--- config.mk ---
export PLATFORM = ihp-sg13g2
export DESIGN_NAME = pc_unit
export DESIGN_NICKNAME = d
export VERILOG_FILES = /design/src/rtl/pc_pkg.sv /design/src/rtl/pc_target_calc.sv /design/src/rtl/pc_unit.sv
export SDC_FILE = /design/constraint.sdc
export NUM_CORES = 1
export LEC_CHECK = 0
export CAP_MARGIN = 10
export CORE_ASPECT_RATIO = 1.1
export CORE_UTILIZATION = 60
export CTS_BUF_LIST = sg13g2_buf_8
export DETAILED_ROUTE_END_ITERATION = 10
export DONT_BUFFER_PORTS = 1
export GPL_TIMING_DRIVEN = 0
export PLACE_DENSITY = 0.81
export RECOVER_POWER = 50
export SLEW_MARGIN = 20
export SYNTH_ARGS = -nofsm -noshare
export SYNTH_HDL_FRONTEND = slang
export SYNTH_HIERARCHICAL = 1
export SYNTH_SLANG_ARGS = --single-unit
--- constraint.sdc ---
create_clock -name clk -period 3.05 [get_ports clk]
set_clock_uncertainty 0.15 [all_clocks]
set_input_delay 0.1525 -clock clk [delete_from_list [all_inputs] [get_ports clk]]
set_output_delay 0.1525 -clock clk [all_outputs]
set_load 0.02 [all_outputs]
--- src/rtl/pc_pkg.sv ---
// Shared definitions for the fetch PC unit: redirect encodings, FSM states,
// and immediate sign extension.
package pc_pkg;

    // Redirect mode encodings; any other value on redir_mode means "no redirect".
    localparam logic [1:0] PC_IMM = 2'd1;
    localparam logic [1:0] PC_REG = 2'd2;

    // Widest XLEN the sign-extension helper supports.
    localparam int SEXT_W = 64;

    typedef enum logic [1:0] {
        BOOT  = 2'd0,
        RUN   = 2'd1,
        FAULT = 2'd2
    } state_t;

    // Sign-extend the low 'width' bits of value to SEXT_W bits.
    // Callers slice the result down to their own XLEN.
    function automatic logic [SEXT_W-1:0] sext(input logic [SEXT_W-1:0] value,
                                               input int unsigned width);
        logic signed [SEXT_W-1:0] tmp;
        tmp = value << (SEXT_W - width);
        return tmp >>> (SEXT_W - width);
    endfunction

endpackage

--- src/rtl/pc_target_calc.sv ---
// Combinational redirect target computation and alignment check.
module pc_target_calc
    import pc_pkg::*;
#(
    parameter int XLEN      = 64,
    parameter int IMM_W     = 32,
    parameter int ALIGN_LSB = 2
) (
    input  logic [1:0]      mode,
    input  logic [XLEN-1:0] base,
    input  logic [XLEN-1:0] rs_val,
    input  logic [IMM_W-1:0] imm,
    output logic [XLEN-1:0] target,
    output logic            misaligned
);

    logic [SEXT_W-1:0] imm_wide;
    logic [XLEN-1:0]   imm_ext;

    assign imm_wide = sext(SEXT_W'(imm), IMM_W);
    assign imm_ext  = imm_wide[XLEN-1:0];

    // Target is base-relative by default; register-relative jumps drop bit0
    // before the alignment test.
    always_comb begin
        // NOTE: every output of a combinational block gets a default first so
        // no path leaves it unassigned, which would infer a latch.
        target = base + imm_ext;
        if (mode == PC_REG) begin
            target    = rs_val + imm_ext;
            target[0] = 1'b0;
        end
        misaligned = |target[ALIGN_LSB-1:0];
    end

endmodule

--- src/rtl/pc_unit.sv ---
// Fetch PC unit: holds the fetch address, advances sequentially, applies
// branch/jump redirects, buffers redirects across stalls, and traps on
// misaligned targets.
module pc_unit
    import pc_pkg::*;
#(
    parameter int              XLEN      = 64,
    parameter int              IMM_W     = 32,
    parameter logic [XLEN-1:0] RESET_VEC = '0,
    parameter logic [XLEN-1:0] TRAP_VEC  = XLEN'('h100),
    parameter int              ALIGN_LSB = 2
) (
    input  logic             clk,
    input  logic             rst_n,
    input  logic             stall,
    input  logic             redir_valid,
    input  logic [1:0]       redir_mode,
    input  logic [XLEN-1:0]  redir_base,
    input  logic [XLEN-1:0]  redir_reg,
    input  logic [IMM_W-1:0] redir_imm,
    input  logic             fetch_ready,
    input  logic             fault_ack,
    output logic [XLEN-1:0]  pc,
    output logic             fetch_valid,
    output logic             redir_pending,
    output logic             misalign,
    output logic [XLEN-1:0]  fault_addr
);

    localparam logic [XLEN-1:0] STEP = XLEN'(1) << ALIGN_LSB;

    state_t          state_q, state_d;
    logic [XLEN-1:0] pc_q, pc_d;
    logic [XLEN-1:0] fault_addr_q, fault_addr_d;
    logic            pend_valid_q, pend_valid_d;
    logic [XLEN-1:0] pend_target_q, pend_target_d;
    logic            pend_mis_q, pend_mis_d;

    logic [XLEN-1:0] live_target;
    logic            live_mis;
    logic            live_ok;
    logic            eff_valid;
    logic [XLEN-1:0] eff_target;
    logic            eff_mis;

    pc_target_calc #(
        .XLEN      (XLEN),
        .IMM_W     (IMM_W),
        .ALIGN_LSB (ALIGN_LSB)
    ) u_calc (
        .mode       (redir_mode),
        .base       (redir_base),
        .rs_val     (redir_reg),
        .imm        (redir_imm),
        .target     (live_target),
        .misaligned (live_mis)
    );

    // A live redirect always wins over one held from an earlier stall.
    assign live_ok    = redir_valid && (redir_mode == PC_IMM || redir_mode == PC_REG);
    assign eff_valid  = live_ok || pend_valid_q;
    assign eff_target = live_ok ? live_target : pend_target_q;
    assign eff_mis    = live_ok ? live_mis    : pend_mis_q;

    // Next-state and datapath update: redirect > sequential advance > hold.
    always_comb begin
        state_d       = state_q;
        pc_d          = pc_q;
        fault_addr_d  = fault_addr_q;
        pend_valid_d  = pend_valid_q;
        pend_target_d = pend_target_q;
        pend_mis_d    = pend_mis_q;

        case (state_q)
            BOOT: begin
                state_d = RUN;
            end
            RUN: begin
                if (eff_valid) begin
                    if (stall) begin
                        pend_valid_d  = 1'b1;
                        pend_target_d = eff_target;
                        pend_mis_d    = eff_mis;
                    end else begin
                        pend_valid_d = 1'b0;
                        if (eff_mis) begin
                            fault_addr_d = eff_target;
                            state_d      = FAULT;
                        end else begin
                            pc_d = eff_target;
                        end
                    end
                end else if (!stall && fetch_ready) begin
                    pc_d = pc_q + STEP;
                end
            end
            FAULT: begin
                if (fault_ack) begin
                    pc_d    = TRAP_VEC;
                    state_d = RUN;
                end
            end
            default: begin
                state_d = BOOT;
            end
        endcase
    end

    // State and datapath registers with synchronous active-low reset.
    always_ff @(posedge clk) begin
        // NOTE: sequential state uses non-blocking assignments so every
        // register samples pre-edge values regardless of statement order.
        if (!rst_n) begin
            state_q       <= BOOT;
            pc_q          <= RESET_VEC;
            fault_addr_q  <= '0;
            pend_valid_q  <= 1'b0;
            pend_target_q <= '0;
            pend_mis_q    <= 1'b0;
        end else begin
            state_q       <= state_d;
            pc_q          <= pc_d;
            fault_addr_q  <= fault_addr_d;
            pend_valid_q  <= pend_valid_d;
            pend_target_q <= pend_target_d;
            pend_mis_q    <= pend_mis_d;
        end
    end

    assign pc            = pc_q;
    assign fetch_valid   = (state_q == RUN);
    assign misalign      = (state_q == FAULT);
    assign redir_pending = pend_valid_q;
    assign fault_addr    = fault_addr_q;

endmodule

==> flow_summary.ini, run 1 <==
[power]
pwr-share-comb = 0.232
power_frac_seq = 0.503
p_clk_frac = 0.265
swShare = 0.256
p_switching_mw = 1.86
p_leak_nw = 1300
p_int_mw = 5.43
ir_drop_uv = 4870
power.density_nw_per_um2 = 177

[clock_network]
cts_made_buffers = 49
clk_pin_slew_worst_paths_ps = 30
cts_max_level = 5
clkSinkCount = 196
cts_buffer_depth = 3
cts_tree = built
cts-root-buf = buf_8
insertion_delay_ps = 320

[final_layout]
antenna_cells = 0
drive_gt1_frac = 0.0839
nNetsFinal = 3575
area_growth_pct = 15.5
instances_no_fill = 3409

[synth]
synth_cells = 2867
synthMuxAreaShare = 0.0411
yosys.cell_count.top_type = nor2_1
netlist_area_um2 = 35700
synth_top_area_frac = 0.269
synthFlopType = dfrbpq_1
postSynthAreaPerCell_um2 = 12.5
synth_top_area_cell = dfrbpq_1
synth_comb_area_leader = simple AND/OR/NAND/NOR gates
netlist_top_cells_count = nor2_1, buf_1, o21ai_1
synth-xor-area-share = 0.0833
synth.top_cells.by_area = dfrbpq_1, o21ai_1, nor2_1, a21oi_1, buf_1
synth_compound_gate_area_share = 0.184
yosysSeqAreaShare = 0.269
synth_cell_types = 39
post_synth_and_or_nand_nor_area_fraction = 0.325
ys_warn_count = 4
synth_seq_cells = 196

[die]
rows = 67
die_x_um = 268
pin_count = 299
core-area_um2 = 58800
start_util = 0.607
die_h_um = 291
die_area_um2 = 77900
well_tap_count = 0

[worst_setup_path]
startpoint_type = input port
worst_setup_path_end_kind = flop
cp.required_ps = 3060
crit_chain = buf_2, buf_1, xnor2_1, nor4_2, nand4_1, or3_1, a21o_1, nand4_1, a21o_1, buf_4, buf_2, nand2b_1, a221oi_1, buf_2, o21ai_1, mux2_1, xor2_1, o21ai_1, buf_2, mux2_2, nand2_2, and3_1, a221oi_1
critPathMaxStageDelay_ps = 230
criticalPathCategory = in2reg
cp_max_fo = 8
worstPathArrival_ps = 3090
cp_num_buf_inv = 6
crit_top_cell = buf_2
cpMaxStageDelayCell = nor4_2
cp_top_family = simple AND/OR/NAND/NOR gates

[routing]
routedWlPerCell_um = 31.5
routed_via_density = 6.91
routed_wl_um = 107000
postRouteAntennaNets = 0
dr.pass1.iters = 5
via_count = 23562
drc = 0
drt_iter0_markers = 2514

[timing]
max_freq_ghz = 0.325
drv_fanout = 1
grt_setup_unrepaired = yes
setup_viol = 2
period_share = 1.01
hold_viol = 0
tightest_slew_ps = 592
period_minus_slack_ps = 3080
timing.final.max_slew_violations = 0
fin_ws_ps = -31.5
relSlewSlack = 0.764

[grt]
grt_usage = 0.173
overflow = 0
grt_pass1_vias = 21503
metal3_usage = 0.266
antenna_found_initial = 0
grt_max_degree = 17
grtUsagemetal4 = 0.0283
top_usage_layer = Metal2
grt_pass1_wl_um = 158000
use_metal2 = 0.418

[min_path]
hold_path_class = in2reg

[status]
violations = fanout limit, setup timing
status = finished, violations left

[place]
dp_hpwl_um = 87700
post-place-ws_ps = -1380
dp.cells = 3229
gp_congestion = 0.569
io_buffers = 0

[flow_run]
maxCapViolCount = 0
[layer usage]
metal | routed length [um] | vias to the layer above
Metal3 | 46800 | 1885
Metal2 | 46200 | 10791
Metal4 | 14100 | 46
Metal1 | - | 10840
Metal5 | 256 | -
[sequential cells by signal, indices dropped and copies added, names as in the netlist]
register       cells
fault_addr        64
pc                64
pend_target_q     64
state_q            2
pend_mis_q         1
redir_pending      1
[power by group through the flow]
stage | clock network, mW | registers [mW] | logic, mW
floorplan | 0 | 3.68 | 1.06
global placement | 0 | 3.70 | 1.40
detailed placement | 0 | 3.70 | 1.52
CTS | 1.92 | 3.67 | 1.55
global route | 2.03 | 3.67 | 1.83
finish | 1.93 | 3.67 | 1.70
[layout make-up]
| cell class | count | area [um^2] |
|---|---|---|
| inverters | 73 | 397 |
| fillers | 2975 | 17600 |
| plain buffers | 357 | 3160 |
| multi-input cells | 2234 | 22900 |
| clock buffers | 49 | 1160 |
| clock inverters | 4 | 21.8 |
| repair buffers | 300 | 2640 |
| tie cells | 196 | 1420 |
| flip-flops and latches | 196 | 9600 |
[placed cells by master, fill, tap and decap left out, types with 58 or more instances in the layout]
cell	Yosys	layout
and2_1	90	88
nor2_1	279	272
a221oi_1	63	63
xor2_1	74	74
nand2b_1	121	118
buf_2	71	108
tiehi	1	196
dfrbpq_1	196	196
a21o_1	58	58
inv_1	73	77
nor2b_1	105	104
nand4_1	59	59
o21ai_1	241	241
mux2_1	81	67
nand3_1	77	77
xnor2_1	131	131
nand2_1	231	226
a22oi_1	70	70
a21oi_1	217	210
buf_1	262	488
nor3_1	149	142
buf_8	10	67
[path summary, 6_finish.rpt]
check,from,end,slack [ps],cells past startpoint
worst max-delay path,redir_reg[19],pc[53]$_SDFFE_PN0P_,-30,23
worst min-delay path,redir_imm[26],pend_target_q[26]$_SDFFE_PN0P_,8,4
worst max register to register,pc[2]$_SDFFE_PN0P_,pc[45]$_SDFFE_PN0P_,440,9
worst min register to register,pend_target_q[5]$_SDFFE_PN0P_,pend_target_q[5]$_SDFFE_PN0P_,150,2
[what timing repair did]
action,in CTS,in global routing
hold endpoints to repair,8,0
gates resized for setup,41,111
setup endpoints to repair,104,75
hold buffers,7,0
cloned,0,0
pin swaps,20,93
setup buffers,51,83
[worst min-delay path, stage by stage]
cell	delay, ps
buf_2	70
xor2_1	110
nand2_1	40
a21oi_1	50
[logic make-up after synthesis]
logic type | after synthesis
other cells | 1
flops | 196
compound gates | 649
xor+xnor | 205
buf+inv | 436
mux | 81
simple gates | 1299
[per-stage QoR]
stage | hold WS, ps | setup TNS [ps] | total power [mW] | utilization | cell area, um^2
after global placement | 142 | -12410 | 5.10 | 0.631 | 37100
after floorplan | 133 | 0 | 4.74 | - | 37100
after CTS | 10.8 | 0 | 7.15 | 0.682 | 40200
after global routing | 28.1 | -2520 | 7.53 | 0.702 | 41300
final | 7.62 | -32.9 | 7.30 | 0.702 | 41300
after detailed placement | 145 | -89830 | 5.22 | 0.652 | 38400
(Power assumes the default switching activity.)
==> run 2: changes to the inputs <==
- SETUP_SLACK_MARGIN: default -> 0.3
==> run 2 against run 1 <==
The run still ends with fanout limit, setup timing unresolved. Non-clock buffer count is 130 higher. Register-to-register slack worse by 20 ps. Global-route usage rose by 0.36 points.
==> flow_summary.ini, run 2 (synthesis results as in run 1) <==
[status]
status = finished, violations left
violations = fanout limit, setup timing

[timing]
hold_viol = 0
drv_fanout = 1
max_freq_ghz = 0.291
period_minus_slack_ps = 3440
tightest_slew_ps = 579
fin_ws_ps = -386
relSlewSlack = 0.769
timing.final.max_slew_violations = 0
period_share = 1.13
fin_setup_tns_ps = -4420
setup_viol = 43
grt_setup_unrepaired = yes

[power]
power.density_nw_per_um2 = 173
p_switching_mw = 1.97
power_frac_seq = 0.487
power_mw = 7.52
ir_drop_uv = 3170
p_int_mw = 5.55
p_clk_frac = 0.258
pwr-share-comb = 0.254
swShare = 0.262
p_leak_nw = 1220

[routing]
wl_metal3_um = 47700
drt_iter0_markers = 2803
via_count = 24573
routedWlPerCell_um = 32.1
dr.pass1.iters = 5
drt-metal2-wl_um = 49200
postRouteAntennaNets = 0
drc = 0
routed_via_density = 6.94
wl_metal4_um = 16300
routed_wl_um = 114000

[die]
core-area_um2 = 58800
rows = 67
die_x_um = 268
die_area_um2 = 77900
die_h_um = 291
well_tap_count = 0
start_util = 0.607
pin_count = 299

[worst_setup_path]
r2r-start = pc[2]$_SDFFE_PN0P_
worst_setup_path_end_kind = flop
criticalPathCategory = in2reg
cpMaxStageDelayCell = a221oi_1
rrSetupSlack_ps = 420
cp_num_buf_inv = 29
critPathMaxStageDelay_ps = 230
timing.rr.end = pc[45]$_SDFFE_PN0P_
r2r_cells = 9
startpoint_type = input port
cp_max_fo = 4
crit_top_cell = buf_1
worstPathArrival_ps = 3470
cp_top_family = buffers and inverters
cp.required_ps = 3080

[clock_network]
cts_made_buffers = 49
cts_tree = built
cts_buffer_depth = 3
insertion_delay_ps = 310
cts_max_level = 5
clk_pin_slew_worst_paths_ps = 30
clkSinkCount = 196
cts-root-buf = buf_8

[place]
dp_hpwl_um = 88000
dp.cells = 3229
gp_congestion = 0.572
io_buffers = 0

[grt]
grt_usage = 0.177
antenna_found_initial = 0
grt_max_degree = 17
grt_pass1_wl_um = 161000
overflow = 0
grt_pass1_vias = 21958

[min_path]
hp-start = rst_n
whs_endpoint = pc[45]$_SDFFE_PN0P_
hold_path_class = in2reg
hold-path-cell-count = 4

[final_layout]
drive_gt1_frac = 0.147
fillers = 2737
nNetsFinal = 3705
final_cell_mix = buf_1, o21ai_1, nor2_1
instances_no_fill = 3539
area_growth_pct = 21.7
antenna_cells = 0
layout_commonest_cell = buf_1

[flow_run]
maxCapViolCount = 0
run 2: cell types whose count changed in the layout (fill, tap and decap cells not counted), moves of 29 or more:
cell     before  now
buf_2       108  148
nor3_2        9   40
nor2_1      272  238
nand2_1     226  197
buf_1       488  554
a21oi_1     210  164
nor2_2        9   43
a21oi_2       7   53
nand2_2       7   36
nor3_1      142  111
run 2: what timing repair did:
| item | CTS | global route |
|---|---|---|
| pin swaps | 77 | 151 |
| hold endpoints to repair | 6 | 0 |
| hold buffers | 5 | 0 |
| gates resized for setup | 121 | 282 |
| endpoints found under the setup margin | 148 | 144 |
| setup buffers | 111 | 141 |
run 2: worst max path at each step:
stage                  startpoint                   to  slack [ps]  cells past startpoint
detailed placement  redir_imm[31]  pc[60]$_SDFFE_PN0P_       -1430                     23
CTS                  redir_imm[0]  pc[53]$_SDFFE_PN0P_          60                     23
floorplan           redir_base[1]  pc[63]$_SDFFE_PN0P_         300                     22
global route        redir_base[0]   pc[8]$_SDFFE_PN0P_        -490                     40
global placement     redir_imm[0]  pc[62]$_SDFFE_PN0P_        -480                     20
finish              redir_base[0]   pc[8]$_SDFFE_PN0P_        -390                     40
run 2: power groups by stage:
stage	combinational [mW]	sequential (mW)	clock, mW
after global placement	1.40	3.70	0
after CTS	1.62	3.67	1.93
final	1.91	3.67	1.94
after global routing	2.04	3.67	2.03
after detailed placement	1.52	3.70	0
after floorplan	1.06	3.68	0
run 2: metrics by stage:
| step | setup WS, ps | instance area, um^2 | utilization | hold slack, ps |
|---|---|---|---|---|
| after floorplan | 302 | 37100 | - | 133 |
| after global placement | -480 | 37100 | 0.631 | 142 |
| after detailed placement | -1430 | 38400 | 0.652 | 145 |
| after CTS | 60.9 | 41000 | 0.697 | 3.67 |
| after global routing | -493 | 43500 | 0.739 | 17.5 |
| final | -386 | 43500 | 0.739 | 20.2 |
run 2: layout make-up:
class	count	area (um^2)	area share
inverters	73	414	0.00951
flip-flops and latches	196	9600	0.221
plain buffers	363	3370	0.0775
clock inverters	4	21.8	0.000501
multi-input cells	2234	23600	0.543
repair buffers	424	3880	0.0891
tie cells	196	1420	0.0327
clock buffers	49	1160	0.0266
run 2: tightest hold or removal path: stages:
cell	delay (ps)
buf_1	100
nand2_1	60
a221oi_1	40
a21o_1	80
run 2: per-layer routing:
metal,vias up,share of wire,GRT usage
Metal1,11121,-,-
Metal2,11235,0.43,0.423
Metal3,2134,0.42,0.271
Metal4,83,0.14,0.0340
Metal5,-,0.0052,0
==> run 3: changes to the inputs <==
- HOLD_SLACK_MARGIN: default -> 0.12
==> run 3 against run 2 <==
The flow still finishes with violations (fanout limit, setup timing). First-iteration DRC count rose by 2.1%. Setup slack improved by 17 ps. Critical path type unchanged. Clock power barely moved. Fmax rose by 0.48%. Flip-flop and latch count did not move. Largest cell class unchanged.
==> flow_summary.ini, run 3 (synthesis results as in run 1) <==
[status]
status = finished, violations left
violations = fanout limit, setup timing

[place]
placed_cell_area_um2 = 38400
dp_hpwl_um = 88000
io_buffers = 0
post-place-ws_ps = -1430
gp_congestion = 0.572

[worst_setup_path]
cp.required_ps = 3090
cp_top_family = buffers and inverters
cpMaxStageDelayCell = or3_1
criticalPathCategory = in2reg
cp_num_buf_inv = 28
startpoint_type = input port
worstPathArrival_ps = 3460
crit_top_cell = buf_1
rrSetupSlack_ps = 450
critPathMaxStageDelay_ps = 180
worst_setup_path_end_kind = flop
cp_max_fo = 5

[timing]
max_freq_ghz = 0.292
fin_ws_ps = -370
relSlewSlack = 0.787
period_share = 1.12
timing.final.max_slew_violations = 0
fin_setup_tns_ps = -2310
period_minus_slack_ps = 3420
setup_viol = 22
hold_viol = 0
grt_setup_unrepaired = yes
drv_fanout = 1
tightest_slew_ps = 534

[clock_network]
cts_buffer_depth = 3
cts_made_buffers = 49
cts_max_level = 5
cts_tree = built
clkSinkCount = 196
cts-root-buf = buf_8
clk_pin_slew_worst_paths_ps = 30
insertion_delay_ps = 320

[routing]
drt_iter0_markers = 2863
drc = 0
routedWlPerCell_um = 32.2
dr.pass1.iters = 5
wl_metal4_um = 17200
postRouteAntennaNets = 0
via_count = 24845
drt-metal2-wl_um = 49200
routed_wl_um = 115000
wl_metal3_um = 48500
routed_via_density = 6.94

[final_layout]
drive_gt1_frac = 0.147
multi_input_area_um2 = 23700
antenna_cells = 0
area_growth_pct = 23.8
post-route-util = 0.752
layout_commonest_cell = buf_1
nNetsFinal = 3747
final_cell_mix = buf_1, o21ai_1, nor2_1
fillers = 2663
final_area_um2 = 44300
ff_latch_area_um2 = 9600

[grt]
use_metal2 = 0.425
grtUsagemetal4 = 0.0385
top_usage_layer = Metal2
antenna_found_initial = 0
overflow = 0
metal3_usage = 0.271
grt_pass1_vias = 22135
grt_pass1_wl_um = 162000
grt_usage = 0.179
grt_max_degree = 17

[power]
swShare = 0.262
power.density_nw_per_um2 = 171
ir_drop_uv = 4180
pwr-share-comb = 0.259
p_switching_mw = 1.99
power_frac_seq = 0.484
p_leak_nw = 1200
p_clk_frac = 0.257
p_int_mw = 5.59

[min_path]
hold_path_class = in2reg

[die]
die_x_um = 268
pin_count = 299
well_tap_count = 0
die_area_um2 = 77900
core-area_um2 = 58800
rows = 67
die_h_um = 291
start_util = 0.607

[flow_run]
maxCapViolCount = 0
run 3: cell count changes in the layout (fill, tap and decap cells not counted), sizes merged:
| cell | change |
|---|---|
| buf | +12 |
| dlygate4sd3 | +30 |
run 3: cell type report:
cell class | instances | share of cell area
Timing Repair Buffer | 466 | 0.103
Clock buffer | 49 | 0.0261
Inverter | 73 | 0.00918
Multi-Input combinational cell | 2234 | 0.535
Clock inverter | 4 | 0.000492
Sequential cell | 196 | 0.217
Buffer | 363 | 0.0771
Tie cell | 196 | 0.0321
run 3: per-layer routing:
layer	vias up	share of wire
Metal1	11207	-
Metal2	11367	0.43
Metal3	2192	0.42
Metal4	79	0.15
Metal5	-	0.0039
run 3: final timing paths:
| check | endpoint | cells past startpoint | from |
|---|---|---|---|
| max reg2reg | pc[45]$_SDFFE_PN0P_ | 9 | pc[2]$_SDFFE_PN0P_ |
| min | pend_target_q[11]$_SDFFE_PN0P_ | 6 | redir_imm[11] |
| max | pc[8]$_SDFFE_PN0P_ | 39 | redir_base[4] |
| min reg2reg | pend_target_q[35]$_SDFFE_PN0P_ | 2 | pend_target_q[35]$_SDFFE_PN0P_ |
run 3: worst reg2reg max path, delay by kind of cell, from the launching register on:
| kind | cells | stage delay [ps] |
|---|---|---|
| AO/OA/AOI/OAI | 3 | 830 |
| flip-flops | 1 | 280 |
| AND/OR/NAND/NOR | 3 | 710 |
| buffers and inverters | 3 | 500 |
run 3: power by group through the flow:
stage | combinational [mW] | clock [mW] | sequential (mW)
finish | 1.96 | 1.94 | 3.67
global route | 2.09 | 2.04 | 3.67
CTS | 1.65 | 1.93 | 3.67
detailed placement | 1.52 | 0 | 3.70
global placement | 1.40 | 0 | 3.70
floorplan | 1.06 | 0 | 3.68
run 3: per-stage QoR:
stage / power, mW / instances / hold slack, ps
final: 7.58 / 3581 / 131
after global routing: 7.80 / 3581 / 151
after CTS: 7.25 / 3428 / 124
after detailed placement: 5.22 / 3229 / 145
after global placement: 5.10 / 3062 / 142
after floorplan: 4.74 / 3062 / 133
run 3: timing repair:
item / in CTS / in global routing
gates resized for setup: 121 / 297
hold buffers: 35 / 0
endpoints found under the hold margin: 37 / 0
setup buffers: 111 / 153
pin swaps: 77 / 167
endpoints found under the setup margin: 148 / 147
